$ cat src/rtl/store_drain_ctrl.sv
// store_drain_ctrl
// Drains committed stores from the store queue into the single D-cache port,
// one at a time and oldest first. The port is shared with the load pipeline.
// Loads normally win. Stores take the port when the backlog reaches
// HIGH_WATER, or when a pending store has lost STARVE_LIMIT arbitrations in
// a row.
//
// Ports:
//   clk, rst            clock, synchronous active-high reset
//   commit_store_cnt    stores committed this cycle
//   sq_addr/data/be     store-queue entry at drain_ptr
//   ld_req_valid/addr   load pipeline request for the cache port
//   ld_grant            load owns the port this cycle
//   mem_req_*           cache request (load pass-through or latched store)
//   mem_req_ready       cache accepts the request
//   mem_wr_done         store write complete
//   drain_ptr           store-queue entry being drained
//   sq_release          one-cycle pulse that frees the store-queue head
//   pending_cnt         committed but not yet drained stores
//   commit_stall        backlog too high to accept a full commit group
module store_drain_ctrl #(
  parameter int SQ_SIZE      = 8,
  parameter int COMMIT_WIDTH = 4,
  parameter int ADDR_W       = 32,
  parameter int DATA_W       = 32,
  parameter int HIGH_WATER   = 6,
  parameter int STARVE_LIMIT = 4,
  localparam int SQ_IDX      = $clog2(SQ_SIZE),
  localparam int CNT_W       = $clog2(COMMIT_WIDTH) + 1
) (
  input  logic              clk,
  input  logic              rst,
  input  logic [CNT_W-1:0]  commit_store_cnt,
  input  logic [ADDR_W-1:0] sq_addr,
  input  logic [DATA_W-1:0] sq_data,
  input  logic [3:0]        sq_be,
  input  logic              ld_req_valid,
  input  logic [ADDR_W-1:0] ld_req_addr,
  output logic              ld_grant,
  output logic              mem_req_valid,
  output logic              mem_req_is_store,
  output logic [ADDR_W-1:0] mem_req_addr,
  output logic [DATA_W-1:0] mem_req_data,
  output logic [3:0]        mem_req_be,
  input  logic              mem_req_ready,
  input  logic              mem_wr_done,
  output logic [SQ_IDX-1:0] drain_ptr,
  output logic              sq_release,
  output logic [SQ_IDX:0]   pending_cnt,
  output logic              commit_stall
);

  localparam int PEND_W = SQ_IDX + 1;
  localparam int STV_W  = $clog2(STARVE_LIMIT + 1);
  localparam logic [PEND_W-1:0] HW_TH    = PEND_W'(HIGH_WATER);
  localparam logic [PEND_W-1:0] STALL_TH = PEND_W'(SQ_SIZE - COMMIT_WIDTH);
  localparam logic [PEND_W:0]   PEND_MAX = (PEND_W + 1)'(SQ_SIZE);
  localparam logic [STV_W-1:0]  STV_MAX  = STV_W'(STARVE_LIMIT);

  typedef enum logic [1:0] {IDLE, ST_REQ, ST_WAIT} state_t;

  state_t            state, state_nxt;
  logic [STV_W-1:0]  starve_cnt;
  logic [ADDR_W-1:0] lat_addr;
  logic [DATA_W-1:0] lat_data;
  logic [3:0]        lat_be;

  logic              has_pending;
  logic              store_prio;
  logic              ld_win;
  logic              store_start;
  logic [PEND_W:0]   pend_sum;

  assign has_pending  = (pending_cnt != '0);
  assign store_prio   = (pending_cnt >= HW_TH) || (starve_cnt == STV_MAX);
  // A load only loses in IDLE when a store is actually waiting and has priority.
  assign ld_win       = (state == IDLE) && ld_req_valid && !(has_pending && store_prio);
  assign store_start  = (state == IDLE) && !ld_win && has_pending;
  assign commit_stall = (pending_cnt > STALL_TH);
  // One extra bit so an overflow past SQ_SIZE is visible to the assertion.
  assign pend_sum     = {1'b0, pending_cnt} + (PEND_W + 1)'(commit_store_cnt)
                        - (PEND_W + 1)'(sq_release);

  // State register
  always_ff @(posedge clk) begin
    if (rst) state <= IDLE;
    else     state <= state_nxt;
  end

  // Next-state logic
  always_comb begin
    state_nxt = state;
    case (state)
      IDLE:    if (store_start)   state_nxt = ST_REQ;
      ST_REQ:  if (mem_req_ready) state_nxt = ST_WAIT;
      ST_WAIT: if (mem_wr_done)   state_nxt = IDLE;
      default:                    state_nxt = IDLE;
    endcase
  end

  // Output logic
  always_comb begin
    ld_grant         = 1'b0;
    mem_req_valid    = 1'b0;
    mem_req_is_store = 1'b0;
    mem_req_addr     = '0;
    mem_req_data     = '0;
    mem_req_be       = '0;
    sq_release       = 1'b0;
    case (state)
      IDLE: begin
        if (ld_win) begin
          ld_grant      = 1'b1;
          mem_req_valid = 1'b1;
          mem_req_addr  = ld_req_addr;
        end
      end
      ST_REQ: begin
        mem_req_valid    = 1'b1;
        mem_req_is_store = 1'b1;
        mem_req_addr     = lat_addr;
        mem_req_data     = lat_data;
        mem_req_be       = lat_be;
      end
      ST_WAIT: sq_release = mem_wr_done;
      default: ;
    endcase
  end

  // Counters, drain pointer and store latches
  always_ff @(posedge clk) begin
    if (rst) begin
      pending_cnt <= '0;
      drain_ptr   <= '0;
      starve_cnt  <= '0;
      lat_addr    <= '0;
      lat_data    <= '0;
      lat_be      <= '0;
    end else begin
      assert (pend_sum <= PEND_MAX)
        else $error("store_drain_ctrl: pending_cnt overflow (commit ignored commit_stall)");
      pending_cnt <= pend_sum[PEND_W-1:0];
      // Power-of-two queue: the pointer wraps naturally.
      if (sq_release) drain_ptr <= drain_ptr + SQ_IDX'(1);
      if (store_start) begin
        starve_cnt <= '0;
        lat_addr   <= sq_addr;
        lat_data   <= sq_data;
        lat_be     <= sq_be;
      end else if (ld_win && has_pending && (starve_cnt != STV_MAX)) begin
        starve_cnt <= starve_cnt + STV_W'(1);
      end
    end
  end

endmodule

$ cat config.mk
export PLATFORM = asap7
export DESIGN_NAME = store_drain_ctrl
export DESIGN_NICKNAME = d
export VERILOG_FILES = /design/src/rtl/store_drain_ctrl.sv
export SDC_FILE = /design/constraint.sdc
export NUM_CORES = 1
export LEC_CHECK = 0
export BUFFER_PORTS_ARGS = -buffer_cell BUFx4_ASAP7_75t_R
export CAP_MARGIN = 20
export CELL_PAD_IN_SITES_DETAIL_PLACEMENT = 1
export CELL_PAD_IN_SITES_GLOBAL_PLACEMENT = 1
export CORE_MARGIN = 1
export CORE_UTILIZATION = 33
export CORNER = BC
export CTS_CLUSTER_SIZE = 30
export DETAILED_ROUTE_END_ITERATION = 8
export MAX_ROUTING_LAYER = M5
export PLACE_DENSITY = 0.79
export SYNTH_ARGS = -nofsm -noshare
export SYNTH_HDL_FRONTEND = slang
export SYNTH_SLANG_ARGS = --single-unit
$ cat constraint.sdc
# times in ps, capacitances in fF
create_clock -name clk -period 210 [get_ports clk]
set_input_delay 21 -clock clk [delete_from_list [all_inputs] [get_ports clk]]
set_output_delay 21 -clock clk [all_outputs]
set_load 5 [all_outputs]
# ---- Yosys cells after proc, flatten, opt, wreduce, memory -nomap -nowiden
# Index checks and enable logic that the tools add are counted.
dict set report totals {
  out_inout_bits 80
  reg_bits 80
  in_bits 108
  wordCells 47
}
dict set report classes {
  reduce_logical 14
  mux 13
  eq_ne 7
  add_sub_neg 4
  n_lt_le_gt_ge 2
}
# cell count
set op_table {}
lappend op_table {{$mux W32} 2}
lappend op_table {{$pmux W32 S2} 1}
lappend op_table {{$logic_and A1 B1 Y1} 7}
lappend op_table {{$add A3 B1 Y3 const B} 2}
lappend op_table {{$mux W2} 3}
lappend op_table {{$ne A2 B2 Y1 const B} 3}
lappend op_table {{$pmux W2 S3} 1}
lappend op_table {{$add A4 B3 Y4} 1}
lappend op_table {{$ge A4 B3 Y1 const B} 1}
lappend op_table {{$gt A4 B3 Y1 const B} 1}
lappend op_table {{$mux W1} 4}
lappend op_table {{$mux W4} 1}
lappend op_table {{$reduce_bool A4 Y1} 1}
lappend op_table {{$sub A4 B1 Y4} 1}
lappend op_table {{$eq A3 B3 Y1 const B} 1}
lappend op_table {{$ne A3 B3 Y1 const B} 1}
lappend op_table {{$reduce_and A3 Y1} 1}
lappend op_table {{$eq A2 B1 Y1 const B} 1}
lappend op_table {{$eq A2 B2 Y1 const B} 1}
lappend op_table {{$logic_not A1 Y1} 2}
lappend op_table {{$logic_not A2 Y1} 1}
lappend op_table {{$pmux W1 S2} 1}
lappend op_table {{$reduce_or A2 Y1} 1}
lappend op_table {{$logic_or A1 B1 Y1} 1}

# ---- Longest topological paths before layout
# Gate-level depths: netlist (run 1).
dict set report depth {
  depth_word 10
  mapped_depth 9
  mapped_depth_nobuf 8
}

# ---- Least setup slack after synthesis (run 1)
# OpenSTA, ideal clock, no wires.
dict set report synth_path {
  kind {register to register}
  startpoint {register state[0]}
  endpoint {register pending_cnt[2]}
  setup_time_ps 15.0
  path_buffers 0
  synth_period_minus_slack_ps 223.8
  stages_incl_launch_ff 9
  setup_slack_ps -13.8
  t_arrival_ps 208.7
  path_cell_list {DFFHQNx1 INVx1 OR3x1 INVx2 XNOR2x2 NAND2x1 FAx1 XNOR2x2 AND2x2}
}
dict set report synth_between {
  elab_chain_len 3
}
# element line_no
set synth_rtl {}
lappend synth_rtl {{from (decl)} 62} ;# state_t state, state_nxt;
lappend synth_rtl {{from (signal assigned)} 87} ;# else state <= state_nxt;
lappend synth_rtl {{$eq A2 B2 Y1} 110} ;# case (state)
lappend synth_rtl {{$mux W1} 110}
lappend synth_rtl {{named net sq_release} 48} ;# output logic sq_release,
lappend synth_rtl {{$sub A4 B1 Y4} 82} ;# - (PEND_W + 1)'(sq_release);
lappend synth_rtl {{to (signal assigned)} 142} ;# pending_cnt <= pend_sum[PEND_W-1:0];
lappend synth_rtl {{to (decl)} 49} ;# output logic [SQ_IDX:0] pending_cnt,
# The timed path passes the listed nets, and every way through them passes these cells.
# A chain may end at the register's enable or synchronous reset.

# ---- Worst setup path after layout (run 1)
dict set report layout_path {
  startpoint {register starve_cnt[1]}
  endpoint {output port mem_req_addr[5]}
}
dict set report layout_between {
  elab_chain_len 7
}
# element line_no
set layout_rtl {}
lappend layout_rtl {{from (decl)} 63} ;# logic [STV_W-1:0] starve_cnt;
lappend layout_rtl {{from (signal assigned)} 151} ;# starve_cnt <= starve_cnt + STV_W'(1);
lappend layout_rtl {{$eq A3 B3 Y1} 75} ;# assign store_prio = (pending_cnt >= HW_TH) || (starve_cnt == STV_MAX);
lappend layout_rtl {{$logic_or A1 B1 Y1} 75}
lappend layout_rtl {{$logic_and A1 B1 Y1} 77} ;# assign ld_win = (state == IDLE) && ld_req_valid && !(has_pending && store_prio);
lappend layout_rtl {{$logic_not A1 Y1} 77}
lappend layout_rtl {{$logic_and A1 B1 Y1} 77}
lappend layout_rtl {{$mux W32} 112} ;# if (ld_win) begin
lappend layout_rtl {{$pmux W32 S2} 110}
lappend layout_rtl {{to (decl)} 42} ;# output logic [ADDR_W-1:0] mem_req_addr,
# No other way between the ends.

==> metrics.md, run 1 <==
| Metric | Value |
|---|---|
| Inst Count DP | `693` |
| Synth cell types | `24` |
| Initial core utilization | `33.3%` |
| Gr ovfl total | `0` |
| Critical path peak fanout | `11` |
| Rel. slew slack | `73.7%` |
| Deepest clock path buffer count | `2` |
| Post-synth top area share | `41.5%` |
| Worst setup SP type | `register` |
| Synth top area cells | `DFFHQNx1 (41%), OA211x2 (14%), NAND2x1 (11%)` |
| Pwr per Cell Area | `48500 nW/µm²` |
| Ant. Diodes | `0` |
| Ys Warns | `1` |
| Initial drt markers | `113` |
| Root buffer cell | `BUFx4` |
| Vias | `5442` |
| Nets | `841` |
| Register share of total power | `26.7%` |
| Primary FF master, synth | `DFFHQNx1` |
| Core area | `169 µm²` |
| Data required, critical path | `189 ps` |
| CP arrival | `245 ps` |
| Commonest non-fill, non-tap cell in the layout | `BUFx4` |
| Final Setup Violations | `140` |
| Largest net degree at the start of global routing | `46` |
| Cell area after synthesis | `56.2 µm²` |
| # fillers | `1161` |
| Syn-to-layout area delta | `79.0%` |
| Failing checks | `negative setup slack` |
| Via density | `6.53` |
| RSZ-0062 raised after global routing | `true` |
| VDD IR max | `10400 µV` |
| I/O pin cnt | `188` |
| Final non-filler cell total | `833` |
| GPL Wtd Cong | `0.603` |
| H-tree depth | `3` |
| Fraction of layout cells with a size suffix above 1 | `69.1%` |
| Site Rows | `48` |
| Leading area contributor after synthesis | `DFFHQNx1` |
| Clock Latency Late Sink | `48 ps` |
| Drt drc | `0` |
| CP Capture Type | `primary output` |
| CP Class | `reg -> out` |
| Clock power share | `10.2%` |
| Tmin final | `266 ps` |
| TritonCTS Buffers | `9` |
| Post-Route WL | `2050 µm` |
| Worst Tran Pin Value | `84.1 ps` |
| Final antenna-violating net count | `0` |
| Clock sinks | `80` |
| Fin util | `59.7%` |
| Hold Fails Final Rpt | `0` |
| Status | `complete, but fails checks` |
| CTS tree | `done` |
| Most frequent cells in the layout | `BUFx4 (125), BUFx6f (94), DFFHQNx1 (79)` |
| Die height | `15.1 µm` |
| Worst min path class | `in -> reg` |
| Asr flop ratio synth | `0%` |
| First-pass GRT wire length | `2780 µm` |
| Leakage power | `75.4 nW` |
| Syn avg cell area | `0.131 µm²` |
| Comb pwr share | `63.1%` |
| Switching share of power | `37.6%` |
| Final critical-path share of the clock period | `127%` |
| Post-Synthesis Cells | `428` |
| GRT Resource Usage Total | `12.5%` |
| Die X-Extent | `15.1 µm` |
| Hpwl dp | `1160 µm` |
| Max Cap Viol | `0` |
| Sequential-to-total area share from yosys stat | `41.5%` |
| Avg WL per Cell | `2.46 µm` |
| Internal | `3.05 mW` |
| Post-Synthesis Net Count | `537` |
| Sw power | `1.84 mW` |
| I/O Buffers | `187` |
| Slew Limit Fails | `0` |
| Number of global-route vias before repair | `5338` |
| Clk slew on worst S/H paths | `20 ps` |
| Pre-CTS setup slack | `-2.32 ps` |
| Synth Register Bits | `80` |
| Die ar. | `227 µm²` |
| Pre-antenna DRT Iters | `4` |
| Clock skew | `3.08 ps` |
| FMAX | `3.75 GHz` |
| Fin worst setup slack | `-56.4 ps` |
==> critical path, cell delays in order (launching register included) <==
cell	delay, ps
DFFHQNx1	41
INVx1	10
OR3x1	23
OA211x2	28
OA21x2	27
BUFx6f	19
AO32x1	28
BUFx6f	16
==> power groups by stage <==
stage               clock, mW  sequential (mW)  combinational (mW)
detailed placement          0             1.25                1.92
CTS                     0.499             1.24                2.24
finish                  0.496             1.31                3.08
floorplan                   0             1.23                1.54
global placement            0             1.25                1.89
global route            0.517             1.32                3.18
==> metal layers <==
layer  GRT usage (%)  vias to the layer above  routed length, µm
M7                 -                        -                  0
M6                 -                        0                  0
M5              3.55                        0                 99
M4              4.18                      100                168
M3              20.0                      325               1060
M2              19.2                     2943                721
M1                 -                     2074                  -
==> layout make-up <==
cell class,count,area [µm²],share of cell area [%]
clock buffer,14,2.22,2.20
clock inverter,2,0.146,0.145
inverter,49,2.20,2.19
multi-input combinational,261,30.7,30.6
sequential,80,23.3,23.2
tap,96,2.80,2.78
timing repair buffer,331,39.2,38.9
==> path summary, 6_finish.rpt <==
check                             start                         to  slack, ps  depth (start not counted)
max          starve_cnt[1]$_SDFFE_PP0P_            mem_req_addr[5]        -56                          7
min                                 rst  pending_cnt[3]$_SDFF_PP0_          7                          4
max reg2reg  starve_cnt[1]$_SDFFE_PP0P_   lat_addr[0]$_SDFFE_PP0P_        -22                         10
min reg2reg    lat_addr[0]$_SDFFE_PP0P_   lat_addr[0]$_SDFFE_PP0P_         57                          2
==> registers in the layout (all words and copies together) (netlist names) <==
name         count
lat_addr        32
pending_cnt      4
lat_data        32
starve_cnt       3
state            2
lat_be           4
drain_ptr        3
==> synthesized netlist by cell type, types with 4 or more instances <==
library cell / count
AND2x2: 8
AND3x1: 6
AO21x1: 5
AO32x1: 33
BUFx12f: 4
BUFx2: 21
BUFx3: 13
DFFHQNx1: 80
INVx1: 47
NAND2x1: 73
NOR2x1: 39
OA211x2: 69
OR3x1: 5
XNOR2x2: 10
==> cell families after synthesis <==
family	after synthesis	synth area share, %
AND/OR/NAND/NOR	136	21.3
XOR/XNOR	12	3.42
flip-flops	80	41.5
buffers and inverters	87	10.5
adder cells (fa/ha/maj)	1	0.363
AO/OA/AOI/OAI	112	22.9
==> per-stage QoR <==
step	cell area [µm²]	power, mW	hold WS [ps]	TNS, ps
after floorplan	56.2	2.77	15.7	-5.98
after global placement	76.7	3.13	34.3	0
after detailed placement	76.7	3.17	34.5	-17.6
after CTS	90.6	3.98	5.73	-1695
after global routing	101	5.01	4.56	-3715
final	101	4.88	7.26	-2809
==> timing repair <==
action | CTS | global route
setup buffers | 10 | 16
cloned | 9 | 18
setup endpoints to repair | 70 | 141
pin swaps | 10 | 28
hold buffers | 71 | 0
gates resized for setup | 161 | 137
endpoints found under the hold margin | 70 | 0
(Power assumes the default switching activity.)
==> run 2, diff against run 1 <==
- CORE_UTILIZATION: 33 -> 40
- PLACE_DENSITY: 0.79 -> 0.89
- clock period: 210 -> 340 ps (I/O delays scaled with it)
==> metrics.md, run 2 (synthesized netlist as in run 1, its figures left out) <==
| Metric | Value |
|---|---|
| Fraction of layout cells with a size suffix above 1 | `51.2% (-18 points)` |
| CP startpoint | `starve_cnt[1]$_SDFFE_PP0P_` |
| Worst r2r src | `starve_cnt[1]$_SDFFE_PP0P_` |
| Final antenna-violating net count | `0 (unchanged)` |
| Sw power | `0.846 mW (-54%)` |
| M4 routed WL | `173 µm (+3.0%)` |
| FMAX | `3.34 GHz` |
| Multi-input gate area | `27.0 µm² (-12%)` |
| Worst min path class | `in -> reg` |
| Routed M3 length | `638 µm (-40%)` |
| Die ar. | `192 µm² (-15%)` |
| GPL Wtd Cong | `0.608 (+0.91%)` |
| CP Class | `reg -> out` |
| CP Capture Type | `primary output` |
| Design Area, Final | `77.1 µm² (-23%)` |
| Slew Limit Fails | `0 (unchanged)` |
| Most frequent cells in the layout | `BUFx4 (196), DFFHQNx1 (80), NAND2x1 (73)` |
| H-tree depth | `3 (unchanged)` |
| Post-Route WL | `1480 µm (-28%)` |
| Initial drt markers | `120 (+6.2%)` |
| Root buffer cell | `BUFx4` |
| Number of global-route vias before repair | `4574 (-14%)` |
| Reg area | `23.3 µm² (about the same)` |
| Core area | `137 µm² (-19%)` |
| RSZ-0062 raised after global routing | `false` |
| Clock skew | `3.28 ps (+0.194 ps)` |
| Syn-to-layout area delta | `37.1%` |
| Commonest non-fill, non-tap cell in the layout | `BUFx4` |
| Internal | `1.30 mW (-57%)` |
| GRT Resource Usage Total | `12.0% (-0.49 points)` |
| Rel. slew slack | `66.8% (-6.9 points)` |
| I/O pin cnt | `188 (unchanged)` |
| Reg2reg end | `lat_addr[31]$_SDFFE_PP0P_` |
| Largest regs | `lat_addr x32, lat_data x32` |
| Initial core utilization | `40.9% (+7.6 points)` |
| Clock sinks | `80 (unchanged)` |
| Placed cell area | `75.2 µm² (-2.0%)` |
| Leakage power | `48.7 nW (-35%)` |
| Hpwl dp | `1130 µm (-2.3%)` |
| Clk slew on worst S/H paths | `18 ps (about the same)` |
| Via density | `6.73 (+3.0%)` |
| Max Cap Viol | `0 (unchanged)` |
| Tmin final | `300 ps` |
| Reg2reg path depth | `7 (-3)` |
| Status | `completed` |
| # fillers | `985 (-15%)` |
| VDD IR max | `7180 µV (-31%)` |
| Pre-antenna DRT Iters | `3 (-1)` |
| I/O Buffers | `187 (unchanged)` |
| Nets | `709 (-16%)` |
| Clock Latency Late Sink | `48 ps (about the same)` |
| Post-CTS repair timing setup buffer count | `0 (-10)` |
| Crit path capture | `mem_req_addr[8]` |
| First-pass GRT wire length | `2280 µm (-18%)` |
| CTS tree | `done` |
| Final Setup Violations | `0 (-100%)` |
| Comb pwr share | `53.1% (-10 points)` |
| Drt drc | `0 (unchanged)` |
| Die X-Extent | `13.9 µm (-8.0%)` |
| Worst setup SP type | `register` |
| Avg WL per Cell | `2.14 µm (-13%)` |
| Final critical-path share of the clock period | `88.1%` |
| Wire length on M2 | `558 µm (-23%)` |
| Site Rows | `43 (-10%)` |
| Switching share of power | `39.5% (+1.9 points)` |
| Flop2flop setup slack | `91 ps (+113 ps)` |
| Data required, critical path | `306 ps (+117 ps)` |
| Largest net degree at the start of global routing | `46 (unchanged)` |
| Vias | `4648 (-15%)` |
| CP arrival | `266 ps (+20 ps)` |
| Ant. Diodes | `0 (unchanged)` |
| Worst Tran Pin Value | `106 ps (+22.2 ps)` |
| Hold Fails Final Rpt | `0 (unchanged)` |
| Setup TNS | `0 ps (+2809 ps)` |
| Deepest clock path buffer count | `2 (unchanged)` |
| Gr ovfl total | `0 (unchanged)` |
| TritonCTS Buffers | `9 (unchanged)` |
| Pwr per Cell Area | `27800 nW/µm² (-43%)` |
| Register share of total power | `35.5% (+8.8 points)` |
| Clock power share | `11.4% (+1.2 points)` |
| Critical path peak fanout | `34 (+23)` |
| Die height | `13.9 µm (-8.0%)` |
==> run 2: cell types whose count changed in the layout (fill, tap and decap cells not counted), moves of 16 or more <==
cell     delta
BUFx3      -16
NAND2x1    +43
BUFx6f     -92
NAND2x2    -43
BUFx12f    -17
BUFx4      +71
BUFx2      -72
NOR2x1     +21
NOR2x2     -21
==> run 2: through the flow <==
stage	setup WS, ps	instances	power [mW]	utilization, %	hold WS (ps)
6_report	40.5	691	2.14	56.1	8.12
5_1_grt	29.1	691	2.22	56.1	4.72
4_1_cts	39.2	691	2.15	56.1	6.20
3_5_place_dp	93.0	674	1.91	54.8	48.0
3_3_place_gp	102	674	1.89	54.8	47.5
2_1_floorplan	116	428	1.71	-	28.7
==> run 2: what timing repair did <==
action	4_1_cts	5_1_grt
hold buffers	1	0
hold endpoints to repair	2	0
resized for setup	0	0
==> run 2: worst min-delay path by stage <==
| stage | from | endpoint | slack [ps] | cells past startpoint |
|---|---|---|---|---|
| after floorplan | rst | pending_cnt[3]$_SDFF_PP0_ | 29 | 1 |
| after global placement | rst | pending_cnt[3]$_SDFF_PP0_ | 48 | 2 |
| after detailed placement | rst | pending_cnt[3]$_SDFF_PP0_ | 48 | 2 |
| after CTS | rst | pending_cnt[3]$_SDFF_PP0_ | 6 | 3 |
| after global routing | rst | pending_cnt[3]$_SDFF_PP0_ | 5 | 3 |
| final | rst | pending_cnt[3]$_SDFF_PP0_ | 8 | 3 |
==> run 2: critical path: stages (launching register included) <==
cell and delay [ps]:
DFFHQNx1 43, INVx1 10, OR3x1 21, OA211x2 30, OA21x2 39, AO32x1 40
BUFx4 23
==> run 2: layout make-up <==
| cell class | count | share of cell area (%) |
|---|---|---|
| Clock buffer | 12 | 1.95 |
| Clock inverter | 4 | 0.378 |
| Inverter | 49 | 2.82 |
| Multi-Input combinational cell | 261 | 35.1 |
| Sequential cell | 80 | 30.3 |
| Tap cell | 86 | 3.25 |
| Timing Repair Buffer | 199 | 26.3 |
==> run 2: routing by layer <==
layer / global-route usage, % / vias to the layer above / part of all wire [%]
M1: - / 1810 / -
M2: 20.1 / 2440 / 38
M3: 16.4 / 298 / 43
M4: 4.21 / 100 / 12
M5: 5.07 / 0 / 7.1
M6: - / 0 / 0
M7: - / - / 0
==> run 2: power groups by stage <==
stage | combinational (mW) | clock (mW) | sequential, mW
floorplan | 0.951 | 0 | 0.761
global placement | 1.12 | 0 | 0.775
detailed placement | 1.14 | 0 | 0.778
CTS | 1.14 | 0.247 | 0.763
global route | 1.19 | 0.258 | 0.771
finish | 1.14 | 0.244 | 0.762
==> run 3, diff against run 2 <==
- CORE_UTILIZATION: 40 -> 37
- PLACE_DENSITY: 0.89 -> 0.84
- SLEW_MARGIN: default -> 20
- clock period: 340 -> 336 ps (I/O delays scaled with it)
==> metrics.md, run 3 (synthesized netlist as in run 1, its figures left out) <==
| Metric | Value |
|---|---|
| Tmin final | `297 ps` |
| CTS Hold Buffers Added | `1 (unchanged)` |
| Hold Fails Final Rpt | `0 (unchanged)` |
| Max stage delay on crit path | `42 ps (about the same)` |
| # fillers | `1039 (+5.5%)` |
| Pre-CTS setup slack | `95.9 ps (+2.92 ps)` |
| Reg2reg end | `lat_addr[17]$_SDFFE_PP0P_` |
| I/O Buffers | `187 (unchanged)` |
| Setup TNS | `0 ps (unchanged)` |
| Rel. slew slack | `73.7% (+6.9 points)` |
| Site Rows | `45 (+4.7%)` |
| Worst path cell trace | `INVx1 > OR3x1 > OA211x2 > OA21x2 > AO32x1 > BUFx4` |
| Reg2reg path depth | `6 (-1)` |
| Max Cap Viol | `0 (unchanged)` |
| GR Util M3 | `15.4% (-0.99 points)` |
| HP Start | `rst` |
| Syn-to-layout area delta | `36.9%` |
| Avg WL per Cell | `2.11 µm (-1.2%)` |
| Deepest clock path buffer count | `2 (unchanged)` |
| Die X-Extent | `14.3 µm (+3.4%)` |
| Nets | `707 (-0.28%)` |
| H-tree depth | `3 (unchanged)` |
| CP Capture Type | `primary output` |
| # resized after CTS | `0 (unchanged)` |
| Vias | `4589 (-1.3%)` |
| Fin worst setup slack | `39.2 ps (-1.32 ps)` |
| Via density | `6.62 (-1.6%)` |
| Leakage power | `48.4 nW (-0.52%)` |
| Final Setup Violations | `0 (unchanged)` |
| Placed cell area | `75.2 µm² (unchanged)` |
| Design Area, Final | `77.0 µm² (-0.13%)` |
| Flop2flop setup slack | `103 ps (+12 ps)` |
| Status | `completed` |
| Most used routing layer | `M2` |
| Die height | `14.3 µm (+3.4%)` |
| Data required, critical path | `302 ps (-4 ps)` |
| Tot Pwr | `2.14 mW (about the same)` |
| Worst min path class | `in -> reg` |
| Gr ovfl total | `0 (unchanged)` |
| Die ar. | `205 µm² (+6.9%)` |
| FMAX | `3.37 GHz` |
| GR Layer Usage M4 | `5.39% (+1.2 points)` |
| I/O pin cnt | `188 (unchanged)` |
| Largest regs | `lat_addr x32, lat_data x32` |
| WHS | `6.54 ps (-1.58 ps)` |
| Most frequent cells in the layout | `BUFx4 (196), DFFHQNx1 (80), NAND2x1 (73)` |
| Initial drt markers | `141 (+18%)` |
| Slew Limit Fails | `0 (unchanged)` |
| Final non-filler cell total | `693 (+0.29%)` |
| GRT Resource Usage Total | `11.3% (-0.78 points)` |
| CP Class | `reg -> out` |
| Crit path buf inv count | `2 (unchanged)` |
| Slowest-stage cell, CP | `DFFHQNx1` |
| CP startpoint | `starve_cnt[1]$_SDFFE_PP0P_` |
| Post-Route WL | `1460 µm (-0.95%)` |
| Fraction of layout cells with a size suffix above 1 | `51.1% (-0.16 points)` |
| Post-CTS repair timing setup buffer count | `0 (unchanged)` |
| Fin util | `51.7% (-4.5 points)` |
| RSZ-0062 raised after global routing | `false` |
| Core area | `149 µm² (+8.5%)` |
| Worst setup SP type | `register` |
| Root buffer cell | `BUFx4` |
| First-pass GRT wire length | `2300 µm (+0.88%)` |
| Initial core utilization | `37.7% (-3.2 points)` |
| Worst r2r src | `pending_cnt[1]$_SDFF_PP0_` |
| Clock Latency Late Sink | `48 ps (about the same)` |
| Number of global-route vias before repair | `4579 (+0.11%)` |
| Crit. path cell count | `6 (unchanged)` |
| Largest net degree at the start of global routing | `45 (-2.2%)` |
| Worst Tran Pin Value | `84.2 ps (-22.1 ps)` |
| Pre-antenna DRT Iters | `4 (+1)` |
| GPL Wtd Cong | `0.603 (-0.77%)` |
| Commonest non-fill, non-tap cell in the layout | `BUFx4` |
| Hpwl dp | `1120 µm (-1.3%)` |
| Clock skew | `3.55 ps (+0.272 ps)` |
| CTS tree | `done` |
| Clock sinks | `80 (unchanged)` |
| Top delay family on crit path | `compound AO/OA/AOI/OAI gates` |
| Drt drc | `0 (unchanged)` |
| CP arrival | `263 ps (-2 ps)` |
| Inst Count DP | `676 (+0.30%)` |
| Ant. Diodes | `0 (unchanged)` |
| Pwr per Cell Area | `27800 nW/µm² (+0.10%)` |
| Clk slew on worst S/H paths | `20 ps (about the same)` |
| Final antenna-violating net count | `0 (unchanged)` |
| Critical path peak fanout | `34 (unchanged)` |
| Final critical-path share of the clock period | `88.3%` |
| VDD IR max | `4950 µV (-31%)` |
| TritonCTS Buffers | `9 (unchanged)` |
| Crit path capture | `mem_req_addr[6]` |
| GR Util M2 | `18.0% (-2.2 points)` |
[run 3: changes by cell type in the layout (fill, tap and decap cells not counted), sizes merged]
cell | before | now
BUF | 211 | 212
INV | 53 | 50
[run 3: cell type report]
type,count,area [µm²],area share (%)
multi-input cells,261,27.0,35.1
inverters,49,2.17,2.82
clock buffers,15,1.62,2.10
flip-flops and latches,80,23.3,30.3
repair buffers,197,20.1,26.1
well taps,90,2.62,3.41
clock inverters,1,0.0729,0.0947
[run 3: power by group]
group | internal [mW] | switching (mW)
registers | 0.642 | 0.126
clock network | 0.108 | 0.123
logic | 0.550 | 0.594
[run 3: how the worst min path moves through the flow]
stage,cells past startpoint,slack (ps),end
final,3,7,pending_cnt[3]$_SDFF_PP0_
after global routing,3,4,pending_cnt[3]$_SDFF_PP0_
after CTS,3,6,pending_cnt[3]$_SDFF_PP0_
after detailed placement,2,47,pending_cnt[3]$_SDFF_PP0_
after global placement,2,47,pending_cnt[3]$_SDFF_PP0_
after floorplan,1,28,pending_cnt[3]$_SDFF_PP0_
[run 3: metal layers]
metal	share of wire (%)	routed length (µm)	vias up
M2	38	549	2373
M4	13	196	94
M6	0	0	0
M3	43	628	316
M5	6.0	87	0
M7	0	0	-
M1	-	-	1806
[run 3: worst reg2reg max path, stage by stage, from the launching register on]
cell      delay, ps
DFFHQNx1         52
AND4x1           22
OR3x1            27
AO21x2           40
BUFx3            41
NAND2x1          22
OA211x2          21
